File: src/rtl/yutorina_bus_if_wb_if.sv
// Arbitrated system-bus port of the CPU memory interface: request/grant,
// address strobe, ready and the address/data lines, all strobes active-low.
interface yutorina_bus_if_wb_if #(
  parameter int DATA_W = 32,
  parameter int ADDR_W = 30
);
  logic              bus_req_;
  logic              bus_grnt_;
  logic              bus_as_;
  logic              bus_rw;
  logic              bus_rdy_;
  logic [ADDR_W-1:0] bus_addr;
  logic [DATA_W-1:0] bus_w_data;
  logic [DATA_W-1:0] bus_r_data;

  modport master (
    output bus_req_, bus_as_, bus_rw, bus_addr, bus_w_data,
    input  bus_grnt_, bus_rdy_, bus_r_data
  );

  modport slave (
    input  bus_req_, bus_as_, bus_rw, bus_addr, bus_w_data,
    output bus_grnt_, bus_rdy_, bus_r_data
  );
endinterface

File: src/rtl/yutorina_bus_if_wb.sv
// MEM-stage bus interface: local SPM decode, posted-write buffer drained by a
// bus master FSM, blocking reads ordered behind buffered writes, bus timeout.
module yutorina_bus_if_wb #(
  parameter int DATA_W   = 32,
  parameter int ADDR_W   = 30,
  parameter int IDX_W    = 3,
  parameter int SPM_IDX  = 1,
  parameter int WB_DEPTH = 4,
  parameter int TIMEOUT  = 255
) (
  input  logic                clk,
  input  logic                rst,
  input  logic                stall,
  input  logic                as_,
  input  logic                rw,
  input  logic [ADDR_W-1:0]   addr,
  input  logic [DATA_W-1:0]   w_data,
  output logic [DATA_W-1:0]   r_data,
  output logic                busy,
  output logic                err,
  output logic                spm_as_,
  output logic                spm_rw,
  output logic [ADDR_W-1:0]   spm_addr,
  output logic [DATA_W-1:0]   spm_w_data,
  input  logic [DATA_W-1:0]   spm_r_data,
  yutorina_bus_if_wb_if.master bus
);
  localparam int PTR_W = $clog2(WB_DEPTH);
  localparam int CNT_W = PTR_W + 1;
  localparam int TMO_W = $clog2(TIMEOUT + 1);

  typedef enum logic [1:0] {IDLE, REQ, ACCESS} state_t;

  state_t            state_q, state_d;
  logic [ADDR_W-1:0] buf_addr_q [WB_DEPTH];
  logic [ADDR_W-1:0] buf_addr_d [WB_DEPTH];
  logic [DATA_W-1:0] buf_data_q [WB_DEPTH];
  logic [DATA_W-1:0] buf_data_d [WB_DEPTH];
  logic [PTR_W-1:0]  wr_ptr_q, wr_ptr_d, rd_ptr_q, rd_ptr_d;
  logic [CNT_W-1:0]  count_q, count_d;
  logic              hold_q, hold_d;
  logic [DATA_W-1:0] r_buf_q, r_buf_d;
  logic [TMO_W-1:0]  tmo_q, tmo_d;
  logic              bus_req_q, bus_req_d, bus_as_q, bus_as_d, bus_rw_q, bus_rw_d;
  logic [ADDR_W-1:0] bus_addr_q, bus_addr_d;
  logic [DATA_W-1:0] bus_w_data_q, bus_w_data_d;

  logic spm_sel, hold_c, acc_c, rdy_c, tmo_hit, xfer_done, pop, rd_done;
  logic full_c, bus_wr_req, bus_rd_req, push, rd_pend, have_wr, have_work;

  // Reset is folded into the request decode so busy reflects an empty buffer
  // during the reset cycle itself.
  always_comb begin
    spm_sel    = (addr[ADDR_W-1 -: IDX_W] == IDX_W'(SPM_IDX));
    hold_c     = hold_q && !rst;
    acc_c      = (state_q == ACCESS) && !rst;
    rdy_c      = acc_c && !bus.bus_rdy_;
    tmo_hit    = acc_c && bus.bus_rdy_ && (tmo_q == TMO_W'(TIMEOUT - 1));
    xfer_done  = rdy_c || tmo_hit;
    pop        = xfer_done && bus_rw_q;
    rd_done    = xfer_done && !bus_rw_q;
    full_c     = !rst && (count_q == CNT_W'(WB_DEPTH));
    bus_wr_req = !as_ && !spm_sel && rw && !hold_c;
    bus_rd_req = !as_ && !spm_sel && !rw && !hold_c;
    push       = bus_wr_req && (!full_c || pop);
    rd_pend    = bus_rd_req && !rd_done;
    busy       = (bus_wr_req && !push) || rd_pend;
    err        = tmo_hit;

    r_data = '0;
    if (!as_ && spm_sel)
      r_data = spm_r_data;
    else if (!as_ && !rw && hold_c)
      r_data = r_buf_q;
    else if (rd_done)
      r_data = rdy_c ? bus.bus_r_data : '0;

    spm_as_    = !(!as_ && spm_sel && !hold_c);
    spm_rw     = rw;
    spm_addr   = addr;
    spm_w_data = w_data;

    buf_addr_d = buf_addr_q;
    buf_data_d = buf_data_q;
    if (push) begin
      buf_addr_d[wr_ptr_q] = addr;
      buf_data_d[wr_ptr_q] = w_data;
    end
    wr_ptr_d = wr_ptr_q + PTR_W'(push);
    rd_ptr_d = rd_ptr_q + PTR_W'(pop);
    count_d  = count_q + CNT_W'(push) - CNT_W'(pop);

    hold_d  = stall && (hold_c || (!as_ && !busy));
    r_buf_d = r_buf_q;
    if (rd_done)
      r_buf_d = rdy_c ? bus.bus_r_data : '0;
  end

  // Master FSM: the buffer head always wins over a pending read, which keeps
  // reads ordered behind every posted write.
  always_comb begin
    state_d      = state_q;
    bus_req_d    = bus_req_q;
    bus_as_d     = 1'b1;
    bus_rw_d     = bus_rw_q;
    bus_addr_d   = bus_addr_q;
    bus_w_data_d = bus_w_data_q;
    tmo_d        = tmo_q;
    have_wr      = (count_d != '0);
    have_work    = have_wr || rd_pend;

    case (state_q)
      IDLE: begin
        if (have_work) begin
          state_d   = REQ;
          bus_req_d = 1'b0;
        end
      end
      REQ: begin
        if (!bus.bus_grnt_) begin
          state_d  = ACCESS;
          bus_as_d = 1'b0;
          tmo_d    = '0;
        end
      end
      ACCESS: begin
        tmo_d = tmo_q + TMO_W'(1);
        if (tmo_hit || (rdy_c && !have_work)) begin
          state_d      = IDLE;
          bus_req_d    = 1'b1;
          bus_addr_d   = '0;
          bus_w_data_d = '0;
        end else if (rdy_c) begin
          state_d = REQ;
        end
      end
      default: state_d = IDLE;
    endcase

    if (state_d == REQ && state_q != REQ) begin
      if (have_wr) begin
        bus_rw_d     = 1'b1;
        bus_addr_d   = buf_addr_d[rd_ptr_d];
        bus_w_data_d = buf_data_d[rd_ptr_d];
      end else begin
        bus_rw_d     = 1'b0;
        bus_addr_d   = addr;
        bus_w_data_d = '0;
      end
    end
  end

  always_ff @(posedge clk) begin
    if (rst) begin
      state_q      <= IDLE;
      wr_ptr_q     <= '0;
      rd_ptr_q     <= '0;
      count_q      <= '0;
      hold_q       <= 1'b0;
      r_buf_q      <= '0;
      tmo_q        <= '0;
      bus_req_q    <= 1'b1;
      bus_as_q     <= 1'b1;
      bus_rw_q     <= 1'b0;
      bus_addr_q   <= '0;
      bus_w_data_q <= '0;
    end else begin
      state_q      <= state_d;
      wr_ptr_q     <= wr_ptr_d;
      rd_ptr_q     <= rd_ptr_d;
      count_q      <= count_d;
      hold_q       <= hold_d;
      r_buf_q      <= r_buf_d;
      tmo_q        <= tmo_d;
      bus_req_q    <= bus_req_d;
      bus_as_q     <= bus_as_d;
      bus_rw_q     <= bus_rw_d;
      bus_addr_q   <= bus_addr_d;
      bus_w_data_q <= bus_w_data_d;
    end
  end

  always_ff @(posedge clk) begin
    buf_addr_q <= buf_addr_d;
    buf_data_q <= buf_data_d;
  end

  assign bus.bus_req_   = bus_req_q;
  assign bus.bus_as_    = bus_as_q;
  assign bus.bus_rw     = bus_rw_q;
  assign bus.bus_addr   = bus_addr_q;
  assign bus.bus_w_data = bus_w_data_q;
endmodule

File: src/flat_wrapper.sv
// flat-port wrapper written by rule: the top's interface ports become plain ports
module yutorina_bus_if_wb_flat 
#(
  parameter int DATA_W   = 32,
  parameter int ADDR_W   = 30,
  parameter int IDX_W    = 3,
  parameter int SPM_IDX  = 1,
  parameter int WB_DEPTH = 4,
  parameter int TIMEOUT  = 255
)
  (clk, rst, stall, as_, rw, addr, w_data, r_data, busy, err, spm_as_, spm_rw, spm_addr, spm_w_data, spm_r_data, bus_bus_req_, bus_bus_as_, bus_bus_rw, bus_bus_addr, bus_bus_w_data, bus_bus_grnt_, bus_bus_rdy_, bus_bus_r_data);
  yutorina_bus_if_wb_if #(.DATA_W(DATA_W), .ADDR_W(ADDR_W)) bus_i ();
  input  logic clk;
  input  logic rst;
  input  logic stall;
  input  logic as_;
  input  logic rw;
  input  logic [ADDR_W-1:0] addr;
  input  logic [DATA_W-1:0] w_data;
  output logic [DATA_W-1:0] r_data;
  output logic busy;
  output logic err;
  output logic spm_as_;
  output logic spm_rw;
  output logic [ADDR_W-1:0] spm_addr;
  output logic [DATA_W-1:0] spm_w_data;
  input  logic [DATA_W-1:0] spm_r_data;
  output wire logic [$bits(bus_i.bus_req_)-1:0] bus_bus_req_;
  output wire logic [$bits(bus_i.bus_as_)-1:0] bus_bus_as_;
  output wire logic [$bits(bus_i.bus_rw)-1:0] bus_bus_rw;
  output wire logic [$bits(bus_i.bus_addr)-1:0] bus_bus_addr;
  output wire logic [$bits(bus_i.bus_w_data)-1:0] bus_bus_w_data;
  input wire logic [$bits(bus_i.bus_grnt_)-1:0] bus_bus_grnt_;
  input wire logic [$bits(bus_i.bus_rdy_)-1:0] bus_bus_rdy_;
  input wire logic [$bits(bus_i.bus_r_data)-1:0] bus_bus_r_data;
  assign bus_bus_req_ = bus_i.bus_req_;
  assign bus_bus_as_ = bus_i.bus_as_;
  assign bus_bus_rw = bus_i.bus_rw;
  assign bus_bus_addr = bus_i.bus_addr;
  assign bus_bus_w_data = bus_i.bus_w_data;
  assign bus_i.bus_grnt_ = bus_bus_grnt_;
  assign bus_i.bus_rdy_ = bus_bus_rdy_;
  assign bus_i.bus_r_data = bus_bus_r_data;
  yutorina_bus_if_wb #(.DATA_W(DATA_W), .ADDR_W(ADDR_W), .IDX_W(IDX_W), .SPM_IDX(SPM_IDX), .WB_DEPTH(WB_DEPTH), .TIMEOUT(TIMEOUT)) u_core (.clk(clk), .rst(rst), .stall(stall), .as_(as_), .rw(rw), .addr(addr), .w_data(w_data), .r_data(r_data), .busy(busy), .err(err), .spm_as_(spm_as_), .spm_rw(spm_rw), .spm_addr(spm_addr), .spm_w_data(spm_w_data), .spm_r_data(spm_r_data), .bus(bus_i));
endmodule
File: config.mk
export PLATFORM = ihp-sg13g2
export DESIGN_NAME = yutorina_bus_if_wb_flat
export DESIGN_NICKNAME = d
export VERILOG_FILES = /design/src/rtl/yutorina_bus_if_wb_if.sv /design/src/rtl/yutorina_bus_if_wb.sv /design/src/flat_wrapper.sv
export SDC_FILE = /design/constraint.sdc
export NUM_CORES = 1
export LEC_CHECK = 0
export CAP_MARGIN = 5
export CORE_MARGIN = 18
export CORE_UTILIZATION = 40
export DETAILED_ROUTE_END_ITERATION = 8
export DONT_BUFFER_PORTS = 1
export HOLD_SLACK_MARGIN = 0.02
export PLACE_DENSITY_LB_ADDON = 0.1
export SETUP_SLACK_MARGIN = 0.3
export SYNTH_ARGS = -nofsm -noshare
export SYNTH_HDL_FRONTEND = slang
export SYNTH_SLANG_ARGS = --single-unit
File: constraint.sdc
create_clock -name clk -period 5.3 [get_ports clk]
set_clock_uncertainty 0.05 [all_clocks]
set_input_delay 0.795 -clock clk [delete_from_list [all_inputs] [get_ports clk]]
set_output_delay 0.795 -clock clk [all_outputs]
set_load 0.005 [all_outputs]
File: ihp-sg13g2_excerpts/config.mk
# Some lines of ihp-sg13g2/config.mk
# A value set with ?= is a default, which the design's own settings replace.
export DONT_USE_CELLS += \
sg13g2_lgcp_1 \
sg13g2_sighold \
sg13g2_slgcp_1 \
sg13g2_dfrbp_2
export IO_PLACER_V ?= Metal2
export IO_PLACER_H ?= Metal3
export CORE_MARGIN ?= 17.5
export PLACE_DENSITY ?= 0.65
export MIN_ROUTING_LAYER    ?= Metal2
export MAX_ROUTING_LAYER    ?= Metal5
File: ihp-sg13g2_excerpts/tech.lef
# Some lines of ihp-sg13g2/lef/sg13g2_tech.lef
LAYER Metal2
  TYPE ROUTING ;
  DIRECTION VERTICAL ;
  PITCH 0.48 ;
  WIDTH 0.20 ;
END Metal2
LAYER Metal3
  TYPE ROUTING ;
  DIRECTION HORIZONTAL ;
  PITCH 0.42 ;
  WIDTH 0.20 ;
END Metal3
LAYER Metal4
  TYPE ROUTING ;
  DIRECTION VERTICAL ;
  PITCH 0.48 ;
  WIDTH 0.20 ;
END Metal4
LAYER Metal5
  TYPE ROUTING ;
  DIRECTION HORIZONTAL ;
  PITCH 0.42 ;
  WIDTH 0.20 ;
END Metal5
# Some lines of ihp-sg13g2/lef/sg13g2_stdcell.lef
SITE CoreSite
  CLASS CORE ;
  SIZE 0.48 BY 3.78 ;
END CoreSite
File: ihp-sg13g2_excerpts/setRC.tcl
# Some lines of ihp-sg13g2/setRC.tcl
# Resistance in kohm and capacitance in pF, per um of wire. Final timing uses extracted values instead.
set_layer_rc -layer Metal2 -resistance 2.53519E-03 -capacitance 1.69121E-04
set_layer_rc -layer Metal3 -resistance 1.54329E-03 -capacitance 1.82832E-04
set_layer_rc -layer Metal4 -resistance 6.31424E-04 -capacitance 1.66454E-04
set_layer_rc -layer Metal5 -resistance 6.84051E-04 -capacitance 8.57431E-05
set_wire_rc -signal -resistance 2.07259E-03 -capacitance 1.73072E-04
set_wire_rc -clock -resistance 2.48603E-03 -capacitance 1.44812E-04
File: ihp-sg13g2_excerpts/cells.lib
/* An excerpt, not the whole library; the values are those that the flow read. It holds, for a
   selection of cell families, the type with the most instances after synthesis of run 1. It also
   covers part of the worst setup path after layout of run 1. Some of that path's arcs have their
   delay table, in full. Of an arc's conditions, only those that set its delay on the path are kept.
   Further tables are examples, with their first few index points only. Everything else is left out.
   */
/* ihp-sg13g2/lib/sg13g2_stdcell_typ_1p20V_25C.lib */
library (sg13g2_stdcell_typ_1p20V_25C) {
  delay_model : table_lookup;
  capacitive_load_unit (1,pf);
  leakage_power_unit : "1pW";
  time_unit : "1ns";
  voltage_unit : "1V";
  input_threshold_pct_fall : 50;
  input_threshold_pct_rise : 50;
  nom_temperature : 25;
  nom_voltage : 1.2;
  output_threshold_pct_fall : 50;
  output_threshold_pct_rise : 50;
  slew_lower_threshold_pct_fall : 20;
  slew_lower_threshold_pct_rise : 20;
  slew_upper_threshold_pct_fall : 80;
  slew_upper_threshold_pct_rise : 80;
  operating_conditions (sg13g2_stdcell_typ_1p20V_25C) {
    process : 1;
    temperature : 25;
    voltage : 1.2;
  }
  power_lut_template (POWER_7x7ds1) {
    variable_1 : input_transition_time;
    variable_2 : total_output_net_capacitance;
  }
  lu_table_template (TIMING_DELAY_7x7ds1) {
    variable_1 : input_net_transition;
    variable_2 : total_output_net_capacitance;
  }
  power_lut_template (passive_POWER_7x1ds1) {
    variable_1 : input_transition_time;
  }
  cell (sg13g2_a22oi_1) {
    area : 10.8486;
    pin (Y) {
      direction : "output";
      function : "!((A1*A2)+(B1*B2))";
      max_capacitance : 0.3;
      timing () {
        related_pin : "A2";
        timing_sense : negative_unate;
        timing_type : combinational;
        when : "(A1 * B1)";
        cell_fall (TIMING_DELAY_7x7ds1) {
          index_1 ("0.0186, 0.0966, 0.174, 0.3294, 0.6408, 1.263, 2.5074");
          index_2 ("0.001, 0.0234, 0.039, 0.0648, 0.108, 0.18, 0.3");
          values ( \
            "0.0483823, 0.143352, 0.207556, 0.313234, 0.489833, 0.783476, 1.27286", \
            "0.0785711, 0.180684, 0.24529, 0.35105, 0.527692, 0.821877, 1.31111", \
            "0.0991092, 0.213344, 0.280313, 0.387183, 0.563914, 0.857796, 1.34772", \
            "0.128457, 0.267354, 0.341973, 0.455268, 0.635353, 0.929886, 1.41931", \
            "0.169431, 0.35269, 0.443231, 0.572798, 0.768603, 1.07312, 1.56514", \
            "0.22376, 0.479604, 0.596449, 0.759849, 0.99071, 1.33081, 1.84813", \
            "0.296955, 0.653392, 0.818748, 1.03711, 1.3335, 1.7479, 2.33821" \
          );
        }
      }
    }
    pin (A1) {
      direction : "input";
      capacitance : 0.00310361;
      rise_capacitance : 0.00308057;
      fall_capacitance : 0.00312665;
    }
    pin (A2) {
      direction : "input";
      capacitance : 0.00309569;
      rise_capacitance : 0.00314706;
      fall_capacitance : 0.00304433;
    }
    pin (B1) {
      direction : "input";
      capacitance : 0.00303787;
      rise_capacitance : 0.00317505;
      fall_capacitance : 0.0029007;
    }
    pin (B2) {
      direction : "input";
      capacitance : 0.00301539;
      rise_capacitance : 0.00307879;
      fall_capacitance : 0.002952;
    }
  }
  cell (sg13g2_buf_1) {
    area : 7.2576;
    pin (X) {
      direction : "output";
      function : "A";
      max_capacitance : 0.3;
      timing () {
        related_pin : "A";
        timing_sense : positive_unate;
        timing_type : combinational;
        cell_rise (TIMING_DELAY_7x7ds1) {
          index_1 ("0.0186, 0.0966, 0.174, 0.3294, 0.6408, 1.263, 2.5074");
          index_2 ("0.001, 0.0234, 0.039, 0.0648, 0.108, 0.18, 0.3");
          values ( \
            "0.0497009, 0.115315, 0.158891, 0.230819, 0.350969, 0.551218, 0.884669", \
            "0.0829743, 0.149228, 0.192875, 0.26469, 0.385024, 0.585176, 0.91895", \
            "0.103788, 0.170779, 0.214343, 0.286279, 0.406452, 0.606907, 0.940268", \
            "0.132908, 0.202704, 0.246186, 0.317797, 0.437829, 0.63809, 0.971759", \
            "0.172056, 0.249008, 0.292117, 0.363637, 0.483223, 0.683356, 1.01661", \
            "0.224761, 0.315172, 0.358203, 0.429152, 0.5489, 0.747993, 1.08054", \
            "0.295565, 0.406667, 0.45348, 0.525325, 0.64542, 0.845755, 1.1786" \
          );
        }
      }
    }
    pin (A) {
      direction : "input";
      capacitance : 0.00226339;
      rise_capacitance : 0.00229273;
      fall_capacitance : 0.00223405;
    }
  }
  cell (sg13g2_dfrbpq_1) {
    area : 48.9888;
    cell_leakage_power : 510.516;
    pin (Q) {
      direction : "output";
      function : "IQ";
      max_capacitance : 0.3;
    }
    pin (CLK) {
      direction : "input";
      capacitance : 0.00276968;
      rise_capacitance : 0.00296935;
      fall_capacitance : 0.00253673;
      internal_power () {
        rise_power (passive_POWER_7x1ds1) {
          index_1 ("0.0186, 0.0966, 0.174");
          values ( \
            "0.0110468, 0.0106605, 0.0106869" \
          );
        }
      }
    }
    pin (D) {
      direction : "input";
      capacitance : 0.00141962;
      rise_capacitance : 0.00140953;
      fall_capacitance : 0.00142972;
    }
    pin (RESET_B) {
      direction : "input";
      capacitance : 0.00508666;
      rise_capacitance : 0.00509659;
      fall_capacitance : 0.00507838;
    }
    ff (IQ,IQN) {
      clear : "RESET_B'";
      clocked_on : "CLK";
      next_state : "D";
    }
  }
  cell (sg13g2_mux2_1) {
    area : 18.144;
    cell_leakage_power : 246.339;
    pin (X) {
      direction : "output";
      function : "(!S*A0)+(S*A1)";
      max_capacitance : 0.3;
      internal_power () {
        related_pin : "S";
        rise_power (POWER_7x7ds1) {
          index_1 ("0.0186, 0.0966, 0.174");
          index_2 ("0.001, 0.0234");
          values ( \
            "0.00907677, 0.00945737", \
            "0.00898543, 0.00934673", \
            "0.00895423, 0.00924473" \
          );
        }
      }
    }
    pin (A0) {
      direction : "input";
      capacitance : 0.00278055;
      rise_capacitance : 0.00282301;
      fall_capacitance : 0.00273808;
    }
    pin (A1) {
      direction : "input";
      capacitance : 0.00288461;
      rise_capacitance : 0.0029269;
      fall_capacitance : 0.00284232;
    }
    pin (S) {
      direction : "input";
      capacitance : 0.00505031;
      rise_capacitance : 0.00509659;
      fall_capacitance : 0.00500403;
    }
  }
  cell (sg13g2_nand2b_1) {
    area : 9.072;
    cell_leakage_power : 128.618;
    pin (Y) {
      direction : "output";
      function : "!(!A_N*B)";
      max_capacitance : 0.3;
    }
    pin (A_N) {
      direction : "input";
      capacitance : 0.00224218;
      rise_capacitance : 0.0022721;
      fall_capacitance : 0.00221226;
    }
    pin (B) {
      direction : "input";
      capacitance : 0.00302537;
      rise_capacitance : 0.00314371;
      fall_capacitance : 0.00290704;
    }
  }
  cell (sg13g2_o21ai_1) {
    area : 9.072;
    cell_leakage_power : 126.64;
    pin (Y) {
      direction : "output";
      function : "!((A1+A2)*B1)";
      max_capacitance : 0.3;
      timing () {
        related_pin : "A1";
        timing_sense : negative_unate;
        timing_type : combinational;
        cell_rise (TIMING_DELAY_7x7ds1) {
          index_1 ("0.0186, 0.0966, 0.174, 0.3294, 0.6408, 1.263, 2.5074");
          index_2 ("0.001, 0.0234, 0.039, 0.0648, 0.108, 0.18, 0.3");
          values ( \
            "0.0668415, 0.223627, 0.330984, 0.508018, 0.804765, 1.29807, 2.12143", \
            "0.0953483, 0.256032, 0.363672, 0.540956, 0.837477, 1.33134, 2.15476", \
            "0.113884, 0.283765, 0.391799, 0.569293, 0.86581, 1.36012, 2.18272", \
            "0.14018, 0.334521, 0.447091, 0.626565, 0.923634, 1.41808, 2.24234", \
            "0.177062, 0.419033, 0.545726, 0.737104, 1.04045, 1.5361, 2.35958", \
            "0.230108, 0.545586, 0.69841, 0.92049, 1.25197, 1.76604, 2.59242", \
            "0.311662, 0.729801, 0.929623, 1.20332, 1.59581, 2.17108, 3.04503" \
          );
        }
      }
    }
    pin (A1) {
      direction : "input";
      capacitance : 0.00337155;
      rise_capacitance : 0.00346418;
      fall_capacitance : 0.00327892;
    }
    pin (A2) {
      direction : "input";
      capacitance : 0.0033406;
      rise_capacitance : 0.00352754;
      fall_capacitance : 0.00315366;
    }
    pin (B1) {
      direction : "input";
      capacitance : 0.00320963;
      rise_capacitance : 0.00329962;
      fall_capacitance : 0.00311964;
    }
  }
}
=== Cells and area after synthesis of run 1, for the excerpt's cell types ===
{| class="wikitable"
|+ Cells by type
! library cell !! count !! area of all instances (µm²)
|-
| dfrbpq_1 || 363 || 17782.9
|-
| nand2b_1 || 251 || 2277.1
|-
| mux2_1 || 248 || 4499.7
|-
| o21ai_1 || 110 || 997.9
|-
| buf_1 || 105 || 762.0
|-
| a22oi_1 || 33 || 358.0
|-
| other types (30) || 501 || 5212.8
|-
| total || 1611 || 31890.5
|}

=== Cell delays on the worst setup path of the routed design of run 1 ===
Extracted parasitics: loads include the wires, and delays are computed at the effective capacitance, not at the whole load.

* Kind: input to register
* Arrival at the input port: 0.7950 ns

{| class="wikitable"
|+ Arcs
! library cell !! pins !! edge in and out !! wire delay to the input (ns) !! input transition (ns) !! load (pF) !! arc delay (ns) !! output arrival (ns)
|-
| nand2b_1 || A_N -> Y || fall -> fall || 0.0005 || 0.0011 || 0.0128 || 0.1058 || 0.9014
|-
| a221oi_1 || C1 -> Y || fall -> rise || 0.0002 || 0.0844 || 0.0213 || 0.2390 || 1.1406
|-
| buf_1 || A -> X || rise -> rise || 0.0002 || 0.3204 || 0.0295 || 0.2176 || 1.3583
|-
| xnor2_1 || B -> Y || rise -> rise || 0.0004 || 0.1275 || 0.0093 || 0.1371 || 1.4958
|-
| a221oi_1 || B1 -> Y || rise -> fall || 0.0001 || 0.1205 || 0.0339 || 0.2385 || 1.7343
|-
| o21ai_1 || A1 -> Y || fall -> rise || 0.0006 || 0.2324 || 0.0755 || 0.6617 || 2.3966
|-
| buf_2 || A -> X || rise -> rise || 0.0006 || 0.7541 || 0.0660 || 0.3267 || 2.7239
|-
| buf_1 || A -> X || rise -> rise || 0.0046 || 0.1477 || 0.0389 || 0.2063 || 2.9348
|-
| buf_1 || A -> X || rise -> rise || 0.0010 || 0.1641 || 0.0459 || 0.2299 || 3.1658
|-
| a22oi_1 || A2 -> Y || rise -> fall || 0.0011 || 0.1921 || 0.0047 || 0.1220 || 3.2888
|-
| o21ai_1 || B1 -> Y || fall -> rise || 0.0000 || 0.0792 || 0.0031 || 0.0532 || 3.3421
|}

* Arrival time: 3.3421 ns
* Data required time: 5.3950 ns
* Path slack: 2.0529 ns

==> impl_results.md, run 1 <==
* Grt ovf at 0
* DR vias at approximately 12000
* Post-DRT Antenna Nets at 0
* RSZ-0062 raised after global routing: no
* Seq/Total Area, Yosys at 0.558
* Syn. warnings at 1
* Max Clk Rate at a little over 300 MHz
* Post-synth top area share at 0.558
* Nets at 2105
* WS Path Type: input pin to register
* Setup Viol. Count Final at 0
* Synthesis-stage register bit count at about 360
* Synth cell count leaders: dfrbpq_1, nand2b_1, mux2_1, nand2_1, o21ai_1
* Hold Slack at 239 ps
* Largest cells by area after synthesis: dfrbpq_1, mux2_1, nand2b_1
* Outcome: finished, final reports clean
* Post-CTS setup buffer count at 0
* Period utilization at 0.613
* Number of global-route vias before repair at between 10000 and 15000
* Synth-to-layout area growth at 12.3%
* Max-capacitance violation count at 0
* Final WL at 61.2 mm
* Most used DFF post-synth: dfrbpq_1
* Layout cell share with drive strength beyond 1 at 0.0355
* Critical path required time at between 5000 and 6000 ps
* # DRC at 0
* WL Metal4 at 657 um
* Final Slew Violations at 0
* Tap Count at 0
* Max VDD drop at roughly 2300 uV
* Syn Area/Cell at 19.8 um^2
* Metal3 wire len at 29.0 mm
* Final core utilization at 0.455
* Vias per cell at 5.83
* Count of cell types in the netlist at 36
* Metal2 WL at 31.5 mm
* Final TNS setup at 0 ps
* Initial antenna violation count at 0
* CTS tree: built
* Clk root buf: buf_16
* Minimum clock period at 3250 ps
* First-pass GRT wire length at 91.9 mm
* Worst-Skew Late Latency at 280 ps
* Initial DRT Pass Iterations at 4
* Max-fanout violation count at 0
* HP Class: register to register
* Slew @ Worst Pin at 754 ps
* CP max FO at 8
* Number of buffers added on ports at 0
* Most frequent cell after synthesis: dfrbpq_1
* I/O pin cnt at 296
* GRT Overall Usage at 0.0779
* R2R Path Start: u_core.state_q[1]
* Max-slew headroom at 0.699
* Finished Cell Area at 35800 um^2
* Routed len/inst at roughly 31 um
* Placed cell areas at 33200 um^2
* PostCTS Resize Cnt at 0
* DIE AREA at 101000 um^2
* Longest Clk Path Bufs at 3
* H-tree Lvls at 3
* Core Box Area at 78800 um^2
* CTS clock-pin slew for the worst setup and hold paths at 20 ps
* P_leak at 2880 nW
* Die X at 318 um
* CP Launch Point: as_
* Detailed Route Iter0 Violations at 371
* CTS buffer count at 55
* Critical path startpoint category: input pin
* RePlAce Congestion at between 0.5 and 0.6
* Cell count after synthesis at 1611
* N_diodes at 0
* Largest net degree at the start of global routing at 56
* Final hold viol count at 0
* Total Power at 7.48 mW
* Cell Rows at 74
* Clk sinks at 363
* Synth Cell Area at roughly 32000 um^2
* Hold bufs inserted after CTS at 0
* WP data arrival at 3340 ps
* DP Wirelength at 45.5 mm
* Hold path start: u_core.r_buf_q[28]
* Initial Utilization at 0.405
* Die height at 318 um
* Post-synth top area cell: dfrbpq_1
* Pwr Density at 209 nW/um^2
* CP endpoint kind: register
[stage by stage]
| stage | cells | setup WS (ps) |
|---|---|---|
| floorplan | 1973 | 2830 |
| global placement | 1915 | 1650 |
| detailed placement | 1915 | 1670 |
| CTS | 1973 | 1990 |
| global route | 1973 | 1730 |
| finish | 1973 | 2050 |
[worst max-delay path, cell delays in order]
cell,delay (ps)
nand2b_1,110
a221oi_1,240
buf_1,220
xnor2_1,140
a221oi_1,240
o21ai_1,660
buf_2,330
buf_1,210
buf_1,230
a22oi_1,120
o21ai_1,50
[flip-flops by register name (all words and copies together) (netlist names), 2 cells and up]
register and cells:
u_core.buf_data_q 128, u_core.buf_addr_q 120, u_core.tmo_q 8, u_core.count_q 3, u_core.rd_ptr_q 2, u_core.state_q 2, u_core.bus.bus_w_data 32, u_core.wr_ptr_q 2
u_core.bus.bus_addr 30, u_core.r_buf_q 32
[report_power, final]
part / internal (mW) / switching [mW]
clock network: 1.59 / 0.826
registers: 4.32 / 0.101
logic: 0.375 / 0.258
[worst paths after layout]
path	to	slack [ps]	depth (start not counted)
max	u_core.bus.bus_addr[0]	2050	11
min	u_core.r_buf_q[28]	240	2
max reg2reg	u_core.bus.bus_addr[0]	2160	11
min reg2reg	u_core.r_buf_q[28]	240	2
[layout by cell type, fill, tap and decap left out, types with 4 or more instances in the layout]
cell type	n
inv_1	9
nand4_1	67
o21ai_1	110
nand3_1	7
tiehi	363
nand2b_1	251
and2_1	7
buf_16	58
nor2b_1	9
a22oi_1	33
nand2_1	142
mux2_1	248
a21oi_1	78
xnor2_1	5
buf_1	125
a221oi_1	4
dfrbpq_1	363
nand3b_1	5
nor2_1	52
nor3_1	8
[routing by layer]
| metal | up-vias | part of all wire | global-route usage |
|---|---|---|---|
| Metal1 | 6100 | - | - |
| Metal2 | 5312 | 0.51 | 0.183 |
| Metal3 | 94 | 0.47 | 0.133 |
| Metal4 | 0 | 0.011 | 0.000126 |
| Metal5 | - | 0 | 0 |
[area by class of cell]
class                   instances  area [um^2]
fillers                      4584        43000
flip-flops and latches        363        17800
multi-input cells            1051        11800
repair buffers                128          934
tie cells                     363         2630
clock buffers                  58         2630
inverters                      10         56.2
[logic make-up after synthesis]
logic type / Yosys count / synth area share
AND/OR/NAND/NOR: 564 / 0.156
flip-flops: 363 / 0.558
multiplexers: 249 / 0.142
AO/OA/AOI/OAI: 231 / 0.0691
buffers and inverters: 196 / 0.0725
XOR/XNOR: 7 / 0.00319
other: 1 / 0.000228
Power figures use the tool's default switching activity.
==> inputs of run 2 (changes only) <==
==> constraint.sdc (replaced) <==
create_clock -name clk -period 3.2 [get_ports clk]
set_clock_uncertainty 0.05 [all_clocks]
set_input_delay 0.48 -clock clk [delete_from_list [all_inputs] [get_ports clk]]
set_output_delay 0.48 -clock clk [all_outputs]
set_load 0.005 [all_outputs]
==> impl_results.md, run 2 (same netlist as run 1, synthesis figures left out) <==
* Final Slew Violations at 0 (unchanged)
* Cell Rows at 74 (unchanged)
* Post-CTS setup buffer count at 0 (unchanged)
* Synth-to-layout area growth at 13.3% (was 12.3%)
* Hold bufs inserted after CTS at 0 (unchanged)
* Final core utilization at 0.458 (was 0.455)
* Area occupied by multi-input gates at 11800 um^2 (unchanged)
* WS Path Type: register to register (was input pin to register)
* First-pass GRT wire length at 91.3 mm (was 91.9 mm)
* DIE AREA at 101000 um^2 (unchanged)
* Max Clk Rate at 394 MHz
* Worst reg2reg path depth at 11 (unchanged)
* Max-slew headroom at 0.765 (was 0.699)
* FILL cells at 4559 (was 4584)
* HP Class: input pin to register (was register to register)
* Final TNS setup at 0 ps (unchanged)
* Die height at 318 um (unchanged)
* Initial antenna violation count at 0 (unchanged)
* R2R Path Start: u_core.state_q[1] (unchanged)
* FF/Latch Area at 17800 um^2 (unchanged)
* DP Wirelength at 45.9 mm (was 45.5 mm)
* Detailed Route Iter0 Violations at 468 (was 371)
* GRT Overall Usage at 0.0772 (was 0.0779)
* Critical path destination: u_core.bus.bus_addr[26] (was u_core.bus.bus_addr[0])
* Critical path required time at 3300 ps (was 5400 ps)
* Minimum clock period at 2540 ps
* Most frequent cells in the layout: dfrbpq_1, tiehi, nand2b_1 (unchanged)
* Max VDD drop at 3630 uV (was 2260 uV)
* Worst reg2reg endpoint: u_core.bus.bus_addr[26] (was u_core.bus.bus_addr[0])
* Reg with most FFs: u_core.buf_data_q (unchanged)
* Max-fanout violation count at 0 (unchanged)
* Vias per cell at 5.80 (was 5.83)
* Max FFs per register at 128 (unchanged)
* PostCTS Resize Cnt at 0 (unchanged)
* RePlAce Congestion at 0.556 (was 0.558)
* Initial DRT Pass Iterations at 4 (unchanged)
* Die X at 318 um (unchanged)
* Core Box Area at 78800 um^2 (unchanged)
* CTS tree: built (unchanged)
* DR vias at 11600 (was 11500)
* Hold Slack at 206 ps (was 239 ps)
* Number of global-route vias before repair at 12600 (was 12300)
* RSZ-0062 raised after global routing: no (unchanged)
* Final setup margin at 662 ps (was 2050 ps)
* Clk sinks at 363 (unchanged)
* Post-DRT Antenna Nets at 0 (unchanged)
* Pwr Density at 343 nW/um^2 (was 209 nW/um^2)
* CP Launch Point: u_core.state_q[1] (was as_)
* H-tree Lvls at 3 (unchanged)
* Layout cell share with drive strength beyond 1 at 0.0465 (was 0.0355)
* Outcome: finished, final reports clean (unchanged)
* Max-capacitance violation count at 0 (unchanged)
* P_leak at 2870 nW (was 2880 nW)
* WP data arrival at 2630 ps (was 3340 ps)
* Critical path startpoint category: register (was input pin)
* Reg-to-reg setup timing slack at 660 ps (was 2160 ps)
* N_diodes at 0 (unchanged)
* Slew @ Worst Pin at 588 ps (was 754 ps)
* Worst-Skew Late Latency at 280 ps (about the same)
* I/O pin cnt at 296 (unchanged)
* Final WL at 60.4 mm (was 61.2 mm)
* Initial Utilization at 0.405 (unchanged)
* Pre-CTS WS at 526 ps (was 1670 ps)
* Routed len/inst at 30.2 um (was 31.0 um)
* Largest net degree at the start of global routing at 56 (unchanged)
* # DRC at 0 (unchanged)
* CTS buffer count at 55 (unchanged)
* Setup Viol. Count Final at 0 (unchanged)
* Period utilization at 0.793
* Number of buffers added on ports at 0 (unchanged)
* Finished Cell Area at 36100 um^2 (was 35800 um^2)
* Longest Clk Path Bufs at 3 (unchanged)
* Placed cell areas at 33500 um^2 (was 33200 um^2)
* Final hold viol count at 0 (unchanged)
* Clk root buf: buf_16 (unchanged)
* Nets at 2131 (was 2105)
* CP endpoint kind: register (unchanged)
* CTS clock-pin slew for the worst setup and hold paths at 30 ps (was 20 ps)
* Grt ovf at 0 (unchanged)
* Top Registers: u_core.buf_data_q (128), u_core.buf_addr_q (120) (unchanged)
* CP max FO at 8 (unchanged)
* Tap Count at 0 (unchanged)
[run 2: worst min-delay path by stage]
stage | startpoint | to | slack (ps) | cells after the start
3_3_place_gp | u_core.r_buf_q[25] | u_core.r_buf_q[25] | 230 | 2
3_5_place_dp | u_core.r_buf_q[17] | u_core.r_buf_q[17] | 240 | 2
4_1_cts | rst | u_core.r_buf_q[26] | 180 | 1
6_report | rst | u_core.r_buf_q[24] | 210 | 1
5_1_grt | rst | u_core.r_buf_q[24] | 170 | 1
2_1_floorplan | u_core.bus.bus_w_data[0] | u_core.bus.bus_w_data[0] | 220 | 2
[run 2: per-stage QoR]
step,total power [mW],cells
floorplan,8.28,1973
global placement,8.43,1941
detailed placement,8.45,1941
CTS,12.5,1999
global route,12.8,1999
finish,12.4,1999
[run 2: final cells by class]
cell class	instances	area share
flip-flops and latches	363	0.492
multi-input cells	1051	0.326
tie cells	363	0.0729
clock buffers	58	0.0728
repair buffers	154	0.0342
inverters	10	0.00156
[run 2: layer usage]
layer	vias up	track usage	share of wire	routed length [um]
Metal2	5354	0.182	0.52	31400
Metal1	6159	-	-	-
Metal5	-	0	0	0
Metal4	0	0.0000419	0.0078	470
Metal3	75	0.132	0.47	28500
[run 2: where the power goes]
group          total [mW]  internal (mW)  switching, mW
logic                1.06          0.634          0.427
clock network        4.00           2.63           1.36
registers            7.33           7.16          0.170
[run 2: critical path, stage by stage (launching register included)]
cell	delay [ps]
dfrbpq_1	250
nor2b_1	320
and2_1	170
o21ai_1	120
buf_1	190
a21oi_2	290
buf_2	210
buf_1	260
mux2_1	180
nand2b_1	70
nand4_1	180
o21ai_1	110
==> inputs of run 3 (changes only) <==
==> constraint.sdc (replaced) <==
create_clock -name clk -period 2.5 [get_ports clk]
set_clock_uncertainty 0.05 [all_clocks]
set_input_delay 0.375 -clock clk [delete_from_list [all_inputs] [get_ports clk]]
set_output_delay 0.375 -clock clk [all_outputs]
set_load 0.005 [all_outputs]
==> impl_results.md, run 3 (same netlist as run 1, synthesis figures left out) <==
* Setup Viol. Count Final at 0 (unchanged)
* CP most frequent cell: o21ai_1
* Tap Count at 0 (unchanged)
* Area occupied by multi-input gates at 11800 um^2 (about the same)
* WS Path Type: register to register (unchanged)
* Commonest non-fill, non-tap cell in the layout: tiehi
* Cell Rows at 74 (unchanged)
* CP max FO at 8 (unchanged)
* HP Class: input pin to register (unchanged)
* Final core utilization at 0.465 (was 0.458)
* Worst-Skew Late Latency at 280 ps (about the same)
* DR vias at 11700 (was 11600)
* P_leak at 2840 nW (was 2870 nW)
* Number of buffers added on ports at 0 (unchanged)
* First-pass GRT wire length at 92.5 mm (was 91.3 mm)
* # DRC at 0 (unchanged)
* Seq pwr share at 0.590 (was 0.592)
* Die height at 318 um (unchanged)
* Grt ovf at 0 (unchanged)
* Post-DRT Antenna Nets at 0 (unchanged)
* Psw at 2.51 mW (was 1.96 mW)
* CTS buffer count at 55 (unchanged)
* Synth-to-layout area growth at 14.9% (was 13.3%)
* Die X at 318 um (unchanged)
* Placed cell areas at 33800 um^2 (was 33500 um^2)
* Minimum clock period at 2060 ps (was 2540 ps)
* Largest net degree at the start of global routing at 56 (unchanged)
* Most frequent cells in the layout: tiehi, dfrbpq_1, nand2b_1 (was dfrbpq_1, tiehi, nand2b_1)
* Final instance count without filler cells at 2034 (was 1999)
* FILL cells at 4560 (was 4559)
* Max-fanout violation count at 0 (unchanged)
* Reg with most FFs: u_core.buf_data_q (unchanged)
* CP endpoint kind: register (unchanged)
* Period utilization at 0.824 (was 0.793)
* Critical path startpoint category: register (unchanged)
* Max-capacitance violation count at 0 (unchanged)
* CTS clock-pin slew for the worst setup and hold paths at 20 ps (was 30 ps)
* Worst path max stage delay at 220 ps (was 320 ps)
* Slowest cell on the critical path: dfrbpq_2 (was nor2b_1)
* Core Box Area at 78800 um^2 (unchanged)
* DP Wirelength at 46.0 mm (was 45.9 mm)
* Slew @ Worst Pin at 309 ps (was 588 ps)
* Critical path required time at 2590 ps (was 3300 ps)
* FF/Latch Area at 17800 um^2 (about the same)
* Max-slew headroom at 0.877 (was 0.765)
* Longest Clk Path Bufs at 3 (unchanged)
* Nets at 2166 (was 2131)
* Combinational power share at 0.088 (was 0.086)
* Max VDD drop at 7270 uV (was 3630 uV)
* CTS tree: built (unchanged)
* Routed len/inst at 30.2 um (about the same)
* Detailed Route Iter0 Violations at 382 (was 468)
* Initial DRT Pass Iterations at 4 (unchanged)
* Hold bufs inserted after CTS at 0 (unchanged)
* H-tree Lvls at 3 (unchanged)
* WP data arrival at 2150 ps (was 2630 ps)
* RePlAce Congestion at 0.553 (was 0.556)
* Layout cell share with drive strength beyond 1 at 0.0723 (was 0.0465)
* Vias per cell at 5.74 (was 5.80)
* Top Registers: u_core.buf_data_q (128), u_core.buf_addr_q (120) (unchanged)
* Pwr Density at 434 nW/um^2 (was 343 nW/um^2)
* Critical Path, Cell by Cell: and4_1, and4_2, o21ai_1, buf_1, a21oi_2, buf_8, buf_2, mux2_1, nand2b_1, nand4_1, o21ai_1 (was nor2b_1, and2_1, o21ai_1, buf_1, a21oi_2, buf_2, buf_1, mux2_1, nand2b_1, nand4_1, o21ai_1)
* Final TNS setup at 0 ps (unchanged)
* GRT Overall Usage at 0.0783 (was 0.0772)
* Buffers and inverters on the worst path at 3 (unchanged)
* Clk root buf: buf_16 (unchanged)
* Number of global-route vias before repair at 12600 (about the same)
* Final WL at 61.4 mm (was 60.4 mm)
* Initial antenna violation count at 0 (unchanged)
* CP delay by family, top: simple AND/OR/NAND/NOR gates (unchanged)
* Initial Utilization at 0.405 (unchanged)
* RSZ-0062 raised after global routing: yes (was no)
* Sw frac at 0.158 (about the same)
* DIE AREA at 101000 um^2 (unchanged)
* Clk pwr share at 0.322 (was 0.323)
* Final hold viol count at 0 (unchanged)
* Outcome: finished, final reports clean (unchanged)
* Max Clk Rate at 485 MHz (was 394 MHz)
* Final Slew Violations at 0 (unchanged)
* Placed cell count at 1960 (was 1941)
* N_diodes at 0 (unchanged)
* I/O pin cnt at 296 (unchanged)
* Finished Cell Area at 36700 um^2 (was 36100 um^2)
* Internal Pwr Total at 13.4 mW (was 10.4 mW)
* Clk sinks at 363 (unchanged)
* Max FFs per register at 128 (unchanged)
run 3: metal layers:
metal | global-route usage | up-vias | routed length [um] | share of wire
Metal5 | 0 | - | 0 | 0
Metal4 | 0.000168 | 0 | 969 | 0.016
Metal1 | - | 6229 | - | -
Metal3 | 0.133 | 90 | 28500 | 0.46
Metal2 | 0.185 | 5354 | 31900 | 0.52
run 3: power groups by stage:
stage               registers (mW)  logic, mW  clock network [mW]
detailed placement            9.46       1.38                   0
global route                  9.44       1.55                5.40
floorplan                     9.35       1.24                   0
CTS                           9.39       1.39                5.19
global placement              9.44       1.37                   0
finish                        9.38       1.40                5.12
run 3: area by class of cell:
type,instances,share of cell area
clock buffer,58,0.0718
inverter,10,0.00153
multi-input combinational,1051,0.323
sequential,363,0.485
tie,363,0.0719
timing repair buffer,189,0.0469
run 3: worst paths after layout:
check | start | to | slack, ps | depth (start not counted)
worst max-delay path | u_core.tmo_q[4] | u_core.bus.bus_addr[10] | 440 | 11
worst min-delay path | rst | u_core.r_buf_q[29] | 110 | 1
worst max register to register | u_core.tmo_q[4] | u_core.bus.bus_addr[10] | 440 | 11
worst min register to register | u_core.r_buf_q[15] | u_core.r_buf_q[15] | 240 | 2
run 3: worst register-to-register path, stage delays in order, from the launching register on:
cell and delay, ps:
dfrbpq_2 220, and4_1 170, and4_2 210, o21ai_1 120, buf_1 160, a21oi_2 130, buf_8 120, buf_2 170
mux2_1 140, nand2b_1 70, nand4_1 220, o21ai_1 140
run 3: per-stage QoR:
step	power [mW]	hold WS, ps	setup WS (ps)
after floorplan	10.6	220	745
after global routing	16.4	80.8	266
after global placement	10.8	235	205
after CTS	16.0	77.7	305
final	15.9	107	439
after detailed placement	10.8	240	202
run 3: repair_timing:
item | CTS | global route
pin swaps | 4 | 7
endpoints found under the setup margin | 54 | 75
cloned | 0 | 0
setup buffers | 4 | 12
gates resized for setup | 2 | 36
